`src/rtl/genius_user_counter.sv`:
```
// User-phase index counter for the Genius game: checks each key press against the stored sequence.
// Optional idle-press timeout is compiled in when USER_TIMEOUT_EN is defined.
module genius_user_counter #(
    parameter int SIZE           = 4,
    parameter int KEY_W          = 2,
    parameter int TIMEOUT_CYCLES = 1000
) (
    input  logic             clk,
    input  logic             R,
    input  logic             E,
    input  logic [SIZE-1:0]  data,
    input  logic             key_valid,
    input  logic [KEY_W-1:0] key_code,
    input  logic [KEY_W-1:0] exp_code,
    output logic [SIZE-1:0]  SEQUSER,
    output logic             end_User,
    output logic             err_User,
    output logic             busy
);

    typedef enum logic [1:0] {
        IDLE,
        WAIT,
        DONE,
        FAIL
    } state_t;

    state_t          state_q, state_nxt;
    logic [SIZE-1:0] seq_q, seq_nxt;
    logic [SIZE-1:0] last_q, last_nxt;

    if (TIMEOUT_CYCLES < 2) begin : g_bad_timeout
        $error("TIMEOUT_CYCLES must be at least 2");
    end

`ifdef USER_TIMEOUT_EN
    localparam int TW = $clog2(TIMEOUT_CYCLES + 1);

    logic [TW-1:0] timer_q, timer_nxt;
    logic          expired;

    assign expired = (timer_q == TW'(TIMEOUT_CYCLES - 1));
`endif

    always_ff @(posedge clk) begin
        if (R) begin
            state_q <= IDLE;
            seq_q   <= '0;
            last_q  <= '0;
`ifdef USER_TIMEOUT_EN
            timer_q <= '0;
`endif
        end else begin
            state_q <= state_nxt;
            seq_q   <= seq_nxt;
            last_q  <= last_nxt;
`ifdef USER_TIMEOUT_EN
            timer_q <= timer_nxt;
`endif
        end
    end

    always_comb begin
        state_nxt = state_q;
        seq_nxt   = seq_q;
        last_nxt  = last_q;
`ifdef USER_TIMEOUT_EN
        // Timer falls back to zero outside WAIT and on every press.
        timer_nxt = '0;
`endif
        case (state_q)
            IDLE: begin
                if (E) begin
                    state_nxt = WAIT;
                    last_nxt  = data;
                    seq_nxt   = '0;
                end
            end
            WAIT: begin
                if (!E) begin
                    state_nxt = IDLE;
                    seq_nxt   = '0;
                end else if (key_valid) begin
                    if (key_code != exp_code) begin
                        state_nxt = FAIL;
                    end else if (seq_q == last_q) begin
                        state_nxt = DONE;
                    end else begin
                        seq_nxt = seq_q + SIZE'(1);
                    end
                end
`ifdef USER_TIMEOUT_EN
                else if (expired) begin
                    state_nxt = FAIL;
                end else begin
                    timer_nxt = timer_q + TW'(1);
                end
`endif
            end
            DONE, FAIL: begin
                if (!E) begin
                    state_nxt = IDLE;
                    seq_nxt   = '0;
                end
            end
            default: begin
                state_nxt = IDLE;
                seq_nxt   = '0;
            end
        endcase
    end

    // Flags are decoded from the state so they can never be high together.
    assign SEQUSER  = seq_q;
    assign end_User = (state_q == DONE);
    assign err_User = (state_q == FAIL);
    assign busy     = (state_q == WAIT);

endmodule

```
`config.mk`:
```
export PLATFORM = asap7
export DESIGN_NAME = genius_user_counter
export DESIGN_NICKNAME = d
export VERILOG_FILES = /design/src/rtl/genius_user_counter.sv
export SDC_FILE = /design/constraint.sdc
export NUM_CORES = 1
export LEC_CHECK = 0
export ABC_AREA = 1
export BUFFER_PORTS_ARGS = -buffer_cell BUFx2_ASAP7_75t_R
export CAP_MARGIN = 20
export CORE_UTILIZATION = 50
export CORNER = WC
export CTS_CLUSTER_DIAMETER = 30
export DETAILED_ROUTE_END_ITERATION = 12
export GPL_TIMING_DRIVEN = 0
export PLACE_DENSITY = 0.84
export SYNTH_ARGS = -nofsm -noshare
export SYNTH_HDL_FRONTEND = slang
export SYNTH_SLANG_ARGS = --single-unit
```
`constraint.sdc`:
```
# times in ps, capacitances in fF
create_clock -name clk -period 420 [get_ports clk]
set_input_delay 84 -clock clk [delete_from_list [all_inputs] [get_ports clk]]
set_output_delay 84 -clock clk [all_outputs]
set_load 2 [all_outputs]
```
==> results of run 1 <==
## power groups by stage
stage / Combinational [uW] / Clock, uW / Sequential [uW]
after floorplan: 22.9 / 0 / 26.9
final: 26.6 / 12.9 / 26.4
after detailed placement: 26.6 / 0 / 27.1
after global placement: 26.3 / 0 / 27.1
after CTS: 26.7 / 13.0 / 26.4
after global routing: 27.8 / 13.7 / 26.5
## synth_stat cells (all sizes together)
cell type	count	share of area [%]
OR3	4	3.0
DFFHQN	10	25
NOR3	1	1.4
XOR2	8	11
BUF	8	6.9
OA211	4	4.0
AND3	1	0.75
AO21	1	0.75
AND2	3	2.8
AOI21	7	7.0
INV	14	6.0
XNOR2	4	5.5
OAI21	6	6.0
NOR2	10	7.5
OA22	1	1.3
OA21	3	2.6
NAND2	10	8.1
## logic make-up (layout without fill, tap and decap cells)
family,Yosys count,count (layout)
buf+inv,22,42
simple gates,29,29
compound gates,22,22
xor+xnor,12,12
flops,10,10
## sequential cells by signal, indices dropped and copies added (netlist names)
signal,flops
SEQUSER,4
last_q,4
state_q,2
## area by class of cell
| cell class | count | area [um2] | area share, % |
|---|---|---|---|
| clock buffer | 3 | 0.219 | 1.56 |
| tap | 34 | 0.991 | 7.06 |
| timing repair buffer | 17 | 1.24 | 8.83 |
| buffer | 8 | 0.802 | 5.71 |
| multi-input combinational | 63 | 7.17 | 51.1 |
| sequential | 10 | 2.92 | 20.8 |
| inverter | 14 | 0.700 | 4.98 |
## metal layers
metal | up-vias | part of all wire [%] | wire length, um
M2 | 414 | 36 | 68
M7 | - | 0 | 0
M5 | 0 | 6.4 | 12
M4 | 13 | 9.1 | 17
M3 | 39 | 48 | 89
M1 | 336 | - | -
M6 | 0 | 0 | 0
## worst min-delay path by stage
stage,depth (start not counted),startpoint,endpoint,slack (ps)
2_1_floorplan,2,R,SEQUSER[0],116
3_3_place_gp,2,R,SEQUSER[2],121
3_5_place_dp,2,R,SEQUSER[3],122
4_1_cts,2,R,SEQUSER[3],55
5_1_grt,2,R,SEQUSER[1],55
6_report,2,R,SEQUSER[2],55
## worst reg2reg max path, stage by stage (launching register included)
cell	delay, ps
DFFHQNx1	117
NAND2x2	38
NOR2x1	48
INVx2	38
AOI21x1	56
OAI21x1	30
AOI21x1	20
## stage by stage
| stage | setup WS [ps] | cells | utilization [%] | hold WS (ps) |
|---|---|---|---|---|
| CTS | 46.0 | 149 | 64.4 | 54.6 |
| global route | 31.5 | 149 | 64.4 | 55.4 |
| floorplan | 86.5 | 95 | - | 116 |
| detailed placement | 52.5 | 146 | 63.4 | 122 |
| global placement | 61.5 | 146 | 63.4 | 121 |
| finish | 47.8 | 149 | 64.4 | 54.8 |
==> impl_metrics.tcl, run 1 <==
set metrics [dict create \
    syn_inst 95 \
    cts_resized 0 \
    critical_path.top_delay_family "buffers and inverters" \
    viasPerCell 5.38 \
    drtAntennaViolNets 0 \
    fin_setup_tns_ps 0 \
    io_pins 19 \
    top_usage_layer "M3" \
    power.switching_uw 21.6 \
    critPathRequiredTime_ps 336 \
    crit_fanout 7 \
    start_kind "flop" \
    finalSetupViolations 0 \
    antennaDiodeCount 0 \
    drive_gt1_share_pct 49.6 \
    fin_crit_ps 372 \
    overflow 0 \
    placed_cell_area_um2 13.8 \
    synthXorXnorAreaFrac_pct 16.6 \
    core_um2 21.8 \
    grt_max_degree 8 \
    wire_per_inst_um 1.26 \
    status "completed" \
    p_leak_uw 0.173 \
    synth_area_um2 11.6 \
    drv_cap 0 \
    synth_comb_area_leader "simple AND/OR/NAND/NOR gates" \
    startpoint "state_q[0]" \
    cts_max_level 1 \
    drt_iter0_drc 1 \
    syn_avg_cell_area_um2 0.122 \
    rsz0062_at_grt "false" \
    tightestPinTransition_ps 97.1 \
    cts_tree "done" \
    clock_latency_ps 58 \
    final_cell_area_um2 14.0 \
    r2r_end "SEQUSER[0]" \
    swShare_pct 32.8 \
    cp_slowest_cell "DFFHQNx1" \
    path_depth 4 \
    seq_area_frac_synth_pct 25.2 \
    combinationalPowerShare_pct 40.4 \
    remaining_drc_errors 0 \
    dieHeight_um 6.81 \
    period_share_pct 88.6 \
    clk_path_buf_depth 2 \
    num_vias 802 \
    initial_core_util_pct 53.1 \
    area_delta_synth_final_pct 21.1 \
    hold_viol_final 0 \
    drv_slew 0 \
    hold_path.class "input pin to flop" \
    max_freq_mhz 2690 \
    r2r_start "state_q[1]" \
    portBuffers 17 \
    use_m3_pct 11.5 \
    crit_chain "BUFx6f -> INVx1 -> NOR2x1 -> BUFx2" \
    routed_wl_um 187 \
    ir_worst_vdd_v 0.00173 \
    critPathMaxStageDelay_ps 82 \
    internal_power_uw 44.1 \
    synth-simple-area-share_pct 23.5 \
    fin_nets 129 \
    worstSetupEndpoint "end_User" \
    finalPower_uw 65.8 \
    m4_usage_pct 2.96 \
    layout_common_cells "BUFx2 (25), DFFHQNx1 (10), NOR2x1 (10), INVx1 (9), NAND2x1 (9)" \
    root_buffer "BUFx2" \
    grt_pass1_vias 830 \
    fill_cells 139 \
    grt_pass1_wl_um 328 \
    r2r_slack_ps 55 \
    grt_util_all_layers_pct 5.97 \
    cts_setup_buffers 0 \
    synth_compound_gate_area_share_pct 21.8 \
    yosys_warnings 1 \
    relSlewSlack_pct 69.6 \
    synth_nets 107 \
    path_clk_slew_ps 30 \
    critPathCaptureType "primary output" \
    globalplace.congestion 0.509 \
    clkPwrFrac_pct 19.5 \
    cts_buffers 3 \
    drt_pass1_iterations 2 \
    use_m2_pct 11.4 \
    fin_worst_skew_ps 4.27 \
    cts_hold_buf 0 \
    final_common_cell "BUFx2" \
    synth-seq-cells 10 \
    synth_cell_type_count 22 \
    worstSetupPathType "flop to primary output" \
    power.density_nw_per_um2 4690 \
    clkSinkCount 10 \
    synth_fa_ha_area_share_pct 0 \
    hpwlAfterDp_um 155 \
    reg2reg_depth 6 \
    arrival_ps 288 \
    die_area_um2 46.4 \
    sequentialPowerShare_pct 40.0 \
    rows 17 \
    die_width_um 6.81 \
    cp.buffers_inverters 3 \
]
(Power assumes the default switching activity.)
==> inputs of run 2 (changes only) <==
--- a/config.mk
+++ b/config.mk
@@ -8,6 +8,7 @@
 export ABC_AREA = 1
 export BUFFER_PORTS_ARGS = -buffer_cell BUFx2_ASAP7_75t_R
 export CAP_MARGIN = 20
+export CORE_ASPECT_RATIO = 0.75
 export CORE_UTILIZATION = 50
 export CORNER = WC
 export CTS_CLUSTER_DIAMETER = 30
==> run 2 against run 1 <==
- first-iteration DRC count grew to 17 times the previous value
- non-clock buffer count stayed put
- die area is 0.43% higher
- clock skew increased by 1.4 ps
- routed wire length increased by 1.6%
- maximum frequency shrank 2.2%
- design area did not move
- worst setup slack worse by 8.4 ps
- clock power increased by 35%
- critical path depth is the same
==> impl_metrics.tcl, run 2 (same netlist as run 1, synthesis figures left out) <==
set metrics [dict create \
    fin_nets 129 \
    max_freq_mhz 2630 \
    final_common_cell "BUFx2" \
    m3_wirelength_um 92 \
    hold_viol_final 0 \
    fill_cells 122 \
    cts_setup_buffers 0 \
    finalSetupViolations 0 \
    hpwlAfterDp_um 158 \
    globalplace.congestion 0.477 \
    wl_m4_um 17 \
    viasPerCell 5.55 \
    drv_slew 0 \
    grt_util_all_layers_pct 5.71 \
    internal_power_uw 47.3 \
    relSlewSlack_pct 68.1 \
    wire_per_inst_um 1.30 \
    drt_pass1_iterations 2 \
    area_delta_synth_final_pct 21.1 \
    remaining_drc_errors 0 \
    multi_input_area_um2 7.17 \
    initial_core_util_pct 52.0 \
    worstSetupPathType "flop to primary output" \
    fin_setup_tns_ps 0 \
    combinationalPowerShare_pct 37.9 \
    clkSinkCount 10 \
    start_kind "flop" \
    portBuffers 17 \
    cts_hold_buf 0 \
    clock_latency_ps 61 \
    finalPower_uw 70.2 \
    power.density_nw_per_um2 5000 \
    power.switching_uw 22.7 \
    arrival_ps 297 \
    drive_gt1_share_pct 50.0 \
    grt_pass1_wl_um 328 \
    setup_ws_ps 39.4 \
    num_vias 810 \
    wl_m2_um 71 \
    clk_path_buf_depth 2 \
    path_clk_slew_ps 35 \
    die_area_um2 46.6 \
    status "completed" \
    crit_fanout 7 \
    core_um2 22.3 \
    ir_worst_vdd_v 0.00193 \
    io_pins 19 \
    period_share_pct 90.6 \
    die_width_um 7.56 \
    critPathCaptureType "primary output" \
    routed_wl_um 190 \
    grt_max_degree 8 \
    drv_cap 0 \
    swShare_pct 32.3 \
    tightestPinTransition_ps 102 \
    fin_crit_ps 381 \
    placed_cell_area_um2 13.7 \
    cts_resized 0 \
    rsz0062_at_grt "false" \
    fin_worst_skew_ps 5.70 \
    drt_iter0_drc 17 \
    cts_buffers 3 \
    cts_tree "done" \
    antennaDiodeCount 0 \
    clkPwrFrac_pct 24.7 \
    final_cell_area_um2 14.0 \
    place_worst_setup_slack_ps 51.6 \
    critPathRequiredTime_ps 336 \
    hold_path.class "input pin to flop" \
    dieHeight_um 6.17 \
    grt_pass1_vias 833 \
    post-route-util_pct 62.9 \
    rows 15 \
    drtAntennaViolNets 0 \
    cts_max_level 1 \
    layout_common_cells "BUFx2 (25), DFFHQNx1 (10), NOR2x1 (10), INVx1 (9), NAND2x1 (9)" \
    sequentialPowerShare_pct 37.4 \
    root_buffer "BUFx2" \
    regArea_um2 2.92 \
    overflow 0 \
    p_leak_uw 0.175 \
]
==> run 2: worst paths after layout <==
kind / depth (start not counted) / end / from / slack [ps]
setup / recovery: 4 / end_User / state_q[0] / 39
hold / removal: 2 / SEQUSER[0] / R / 51
setup reg to reg: 6 / SEQUSER[2] / state_q[1] / 41
hold reg to reg: 4 / SEQUSER[0] / SEQUSER[0] / 122
==> run 2: cell type report <==
type / count / area share, %
Multi-Input combinational cell: 63 / 51.1
Sequential cell: 10 / 20.8
Timing Repair Buffer: 17 / 8.83
Tap cell: 30 / 6.23
Buffer: 8 / 5.71
Inverter: 14 / 4.98
Clock buffer: 4 / 2.39
==> run 2: power groups by stage <==
stage	sequential, uW	combinational [uW]	clock, uW
floorplan	26.9	22.9	0
global placement	27.1	26.2	0
detailed placement	27.1	26.5	0
CTS	26.3	26.6	17.7
global route	26.4	27.7	18.4
finish	26.3	26.6	17.4
==> run 2: critical path, stage by stage (launching register included) <==
cell and delay [ps]:
DFFHQNx1 86, BUFx6f 38, INVx1 44, NOR2x1 27, BUFx2 39
==> run 2: per-layer routing <==
metal / GRT usage [%] / vias up / share of wire (%)
M1: - / 337 / -
M2: 10.6 / 420 / 37
M3: 11.9 / 36 / 48
M4: 2.98 / 13 / 8.9
M5: 2.25 / 4 / 4.7
M6: 0 / 0 / 0
M7: 0 / - / 0
==> run 2: stage by stage <==
step | cells | hold slack, ps
finish | 146 | 51.1
global route | 146 | 50.0
CTS | 146 | 50.3
detailed placement | 142 | 122
global placement | 142 | 121
floorplan | 95 | 116
==> inputs of run 3 (changes only) <==
--- a/config.mk
+++ b/config.mk
@@ -5,16 +5,14 @@
 export SDC_FILE = /design/constraint.sdc
 export NUM_CORES = 1
 export LEC_CHECK = 0
-export ABC_AREA = 1
 export BUFFER_PORTS_ARGS = -buffer_cell BUFx2_ASAP7_75t_R
 export CAP_MARGIN = 20
-export CORE_ASPECT_RATIO = 0.75
 export CORE_UTILIZATION = 50
 export CORNER = WC
 export CTS_CLUSTER_DIAMETER = 30
 export DETAILED_ROUTE_END_ITERATION = 12
 export GPL_TIMING_DRIVEN = 0
-export PLACE_DENSITY = 0.84
+export PLACE_DENSITY = 0.85
 export SYNTH_ARGS = -nofsm -noshare
 export SYNTH_HDL_FRONTEND = slang
 export SYNTH_SLANG_ARGS = --single-unit
==> run 3 against run 2 <==
- combinational power up 11%
- critical path depth increased by 2
- global-route usage is 0.064 points lower
- hold slack got worse by 5.1 ps
- utilization grew 2.0 points
- sequential power is 7% higher
- sequential share of layout area is 2.7 points higher
- first-iteration DRC count decreased by 47%
- largest cell class unchanged
==> impl_metrics.tcl, run 3 <==
set metrics [dict create \
    dieHeight_um 6.46 \
    wire_per_inst_um 1.32 \
    io_pins 19 \
    hold_end "state_q[0]" \
    cts_hold_buf 0 \
    drv_slew 0 \
    clk_path_buf_depth 2 \
    power.switching_uw 23.4 \
    drive_gt1_share_pct 53.1 \
    drtAntennaViolNets 0 \
    fin_worst_skew_ps 4.00 \
    drt_pass1_iterations 4 \
    layout_common_cells "BUFx2 (25), DFFHQNx1 (10), INVx1 (7), NOR2x1 (7), NAND2x1 (7)" \
    fin_nets 112 \
    cts_max_level 1 \
    synth_cell_type_count 25 \
    final_cells 130 \
    synth_nets 89 \
    portBuffers 18 \
    synth-seq-cells 10 \
    clkSinkCount 10 \
    cts_tree "done" \
    numPlacedInstances 127 \
    fin_setup_tns_ps 0 \
    finalPower_uw 70.5 \
    drv_cap 0 \
    globalplace.congestion 0.491 \
    sequentialPowerShare_pct 39.8 \
    num_vias 756 \
    synth_common_cells "DFFHQNx1 (10), INVx1 (7), NAND2x1 (7), NOR2x1 (7)" \
    relSlewSlack_pct 65.9 \
    grt_max_degree 10 \
    synth_flop_cell "DFFHQNx1" \
    grt_pass1_wl_um 301 \
    hold_path.class "input pin to flop" \
    critPathCaptureType "flop" \
    yosys-top-cells-area "DFFHQNx1 (29%), OA211x2 (7.0%), XOR2x2 (6.4%)" \
    r2r_start "SEQUSER[1]" \
    die_width_um 6.46 \
    startpoint "SEQUSER[1]" \
    crit_fanout 6 \
    yosys_warnings 1 \
    ir_worst_vdd_v 0.00171 \
    hpwlAfterDp_um 136 \
    arrival_ps 445 \
    die_area_um2 41.8 \
    hold_start "R" \
    combinationalPowerShare_pct 42.0 \
    synth.most_common_cell "DFFHQNx1" \
    syn_inst 77 \
    clkPwrFrac_pct 18.2 \
    synth_top_area_share_pct 29.3 \
    drt_iter0_drc 9 \
    yosys.area.top_type "DFFHQNx1" \
    area_delta_synth_final_pct 24.7 \
    critPathRequiredTime_ps 462 \
    routed_wl_um 171 \
    overflow 0 \
    cts_setup_buffers 0 \
    clock_latency_ps 58 \
    reg2reg_depth 6 \
    grt_pass1_vias 771 \
    cts_resized 0 \
    seq_area_frac_synth_pct 29.3 \
    rsz0062_at_grt "false" \
    setup_ws_ps 16.7 \
    path_clk_slew_ps 29 \
    cts_buffers 3 \
    viasPerCell 5.82 \
    final_common_cell "BUFx2" \
    rows 16 \
    ys_async_sr_fraction_pct 0 \
    p_leak_uw 0.149 \
    syn_avg_cell_area_um2 0.129 \
    hold_viol_final 0 \
    power.density_nw_per_um2 5680 \
    internal_power_uw 47.0 \
    root_buffer "BUFx2" \
    worstSetupPathType "flop to flop" \
    max_freq_mhz 2480 \
    synth_area_um2 9.96 \
    start_kind "flop" \
    status "completed" \
    initial_core_util_pct 52.1 \
    antennaDiodeCount 0 \
    finalSetupViolations 0 \
    core_um2 19.1 \
    period_share_pct 96.0 \
    fin_crit_ps 403 \
    tightestPinTransition_ps 109 \
    remaining_drc_errors 0 \
    r2r_end "state_q[1]" \
    r2r_slack_ps 17 \
    swShare_pct 33.2 \
    grt_util_all_layers_pct 5.64 \
    place_worst_setup_slack_ps 18.1 \
    holdPathStages 2 \
]
==> run 3: cell type report <==
class                   instances  area, um2
clock buffers                   3      0.219
flip-flops and latches         10       2.92
fillers                       109       6.71
repair buffers                 18       1.31
well taps                      32      0.933
inverters                       7      0.306
plain buffers                   7      0.612
multi-input cells              53       6.12
==> run 3: worst max-delay path by stage <==
stage / cells past startpoint / end / slack (ps)
floorplan: 6 / state_q[1] / 41
global placement: 6 / state_q[1] / 21
detailed placement: 6 / state_q[1] / 18
CTS: 6 / state_q[1] / 19
global route: 6 / state_q[1] / 5
finish: 6 / state_q[1] / 17
==> run 3: metal layers <==
metal / vias to the layer above / global-route usage, % / wire (um)
M1: 310 / - / -
M6: 0 / 0 / 0
M2: 377 / 12.0 / 60
M5: 0 / 3.28 / 12
M4: 14 / 3.00 / 22
M3: 55 / 9.80 / 76
M7: - / 0 / 0
==> run 3: cell families (layout without fill, tap and decap cells) <==
family,Yosys count,count (layout),share of synthesized area [%]
AO/OA/AOI/OAI,18,18,25.0
XOR/XNOR,6,6,9.66
buffers and inverters,14,35,9.22
flip-flops,10,10,29.3
AND/OR/NAND/NOR,29,29,26.8
==> run 3: critical path, stage by stage (launching register included) <==
cell and delay (ps):
DFFHQNx1 113, XOR2x2 59, OR4x1 72, NAND2x1 44, AO21x1 36, OA211x2 38, BUFx3 25
==> run 3: power groups by stage <==
stage               clock, uW  sequential (uW)  combinational [uW]
detailed placement          0             28.9                29.5
CTS                      13.0             28.1                29.6
global placement            0             28.8                29.1
global route             13.7             28.2                31.0
finish                   12.9             28.1                29.6
floorplan                   0             28.7                24.4
==> run 3: stage by stage <==
| step | hold WS (ps) | util (%) | cell area, um2 |
|---|---|---|---|
| 3_5_place_dp | 113 | 63.8 | 12.2 |
| 4_1_cts | 46.4 | 64.9 | 12.4 |
| 5_1_grt | 46.4 | 64.9 | 12.4 |
| 6_report | 45.9 | 64.9 | 12.4 |
| 3_3_place_gp | 113 | 63.8 | 12.2 |
| 2_1_floorplan | 77.0 | - | 9.96 |
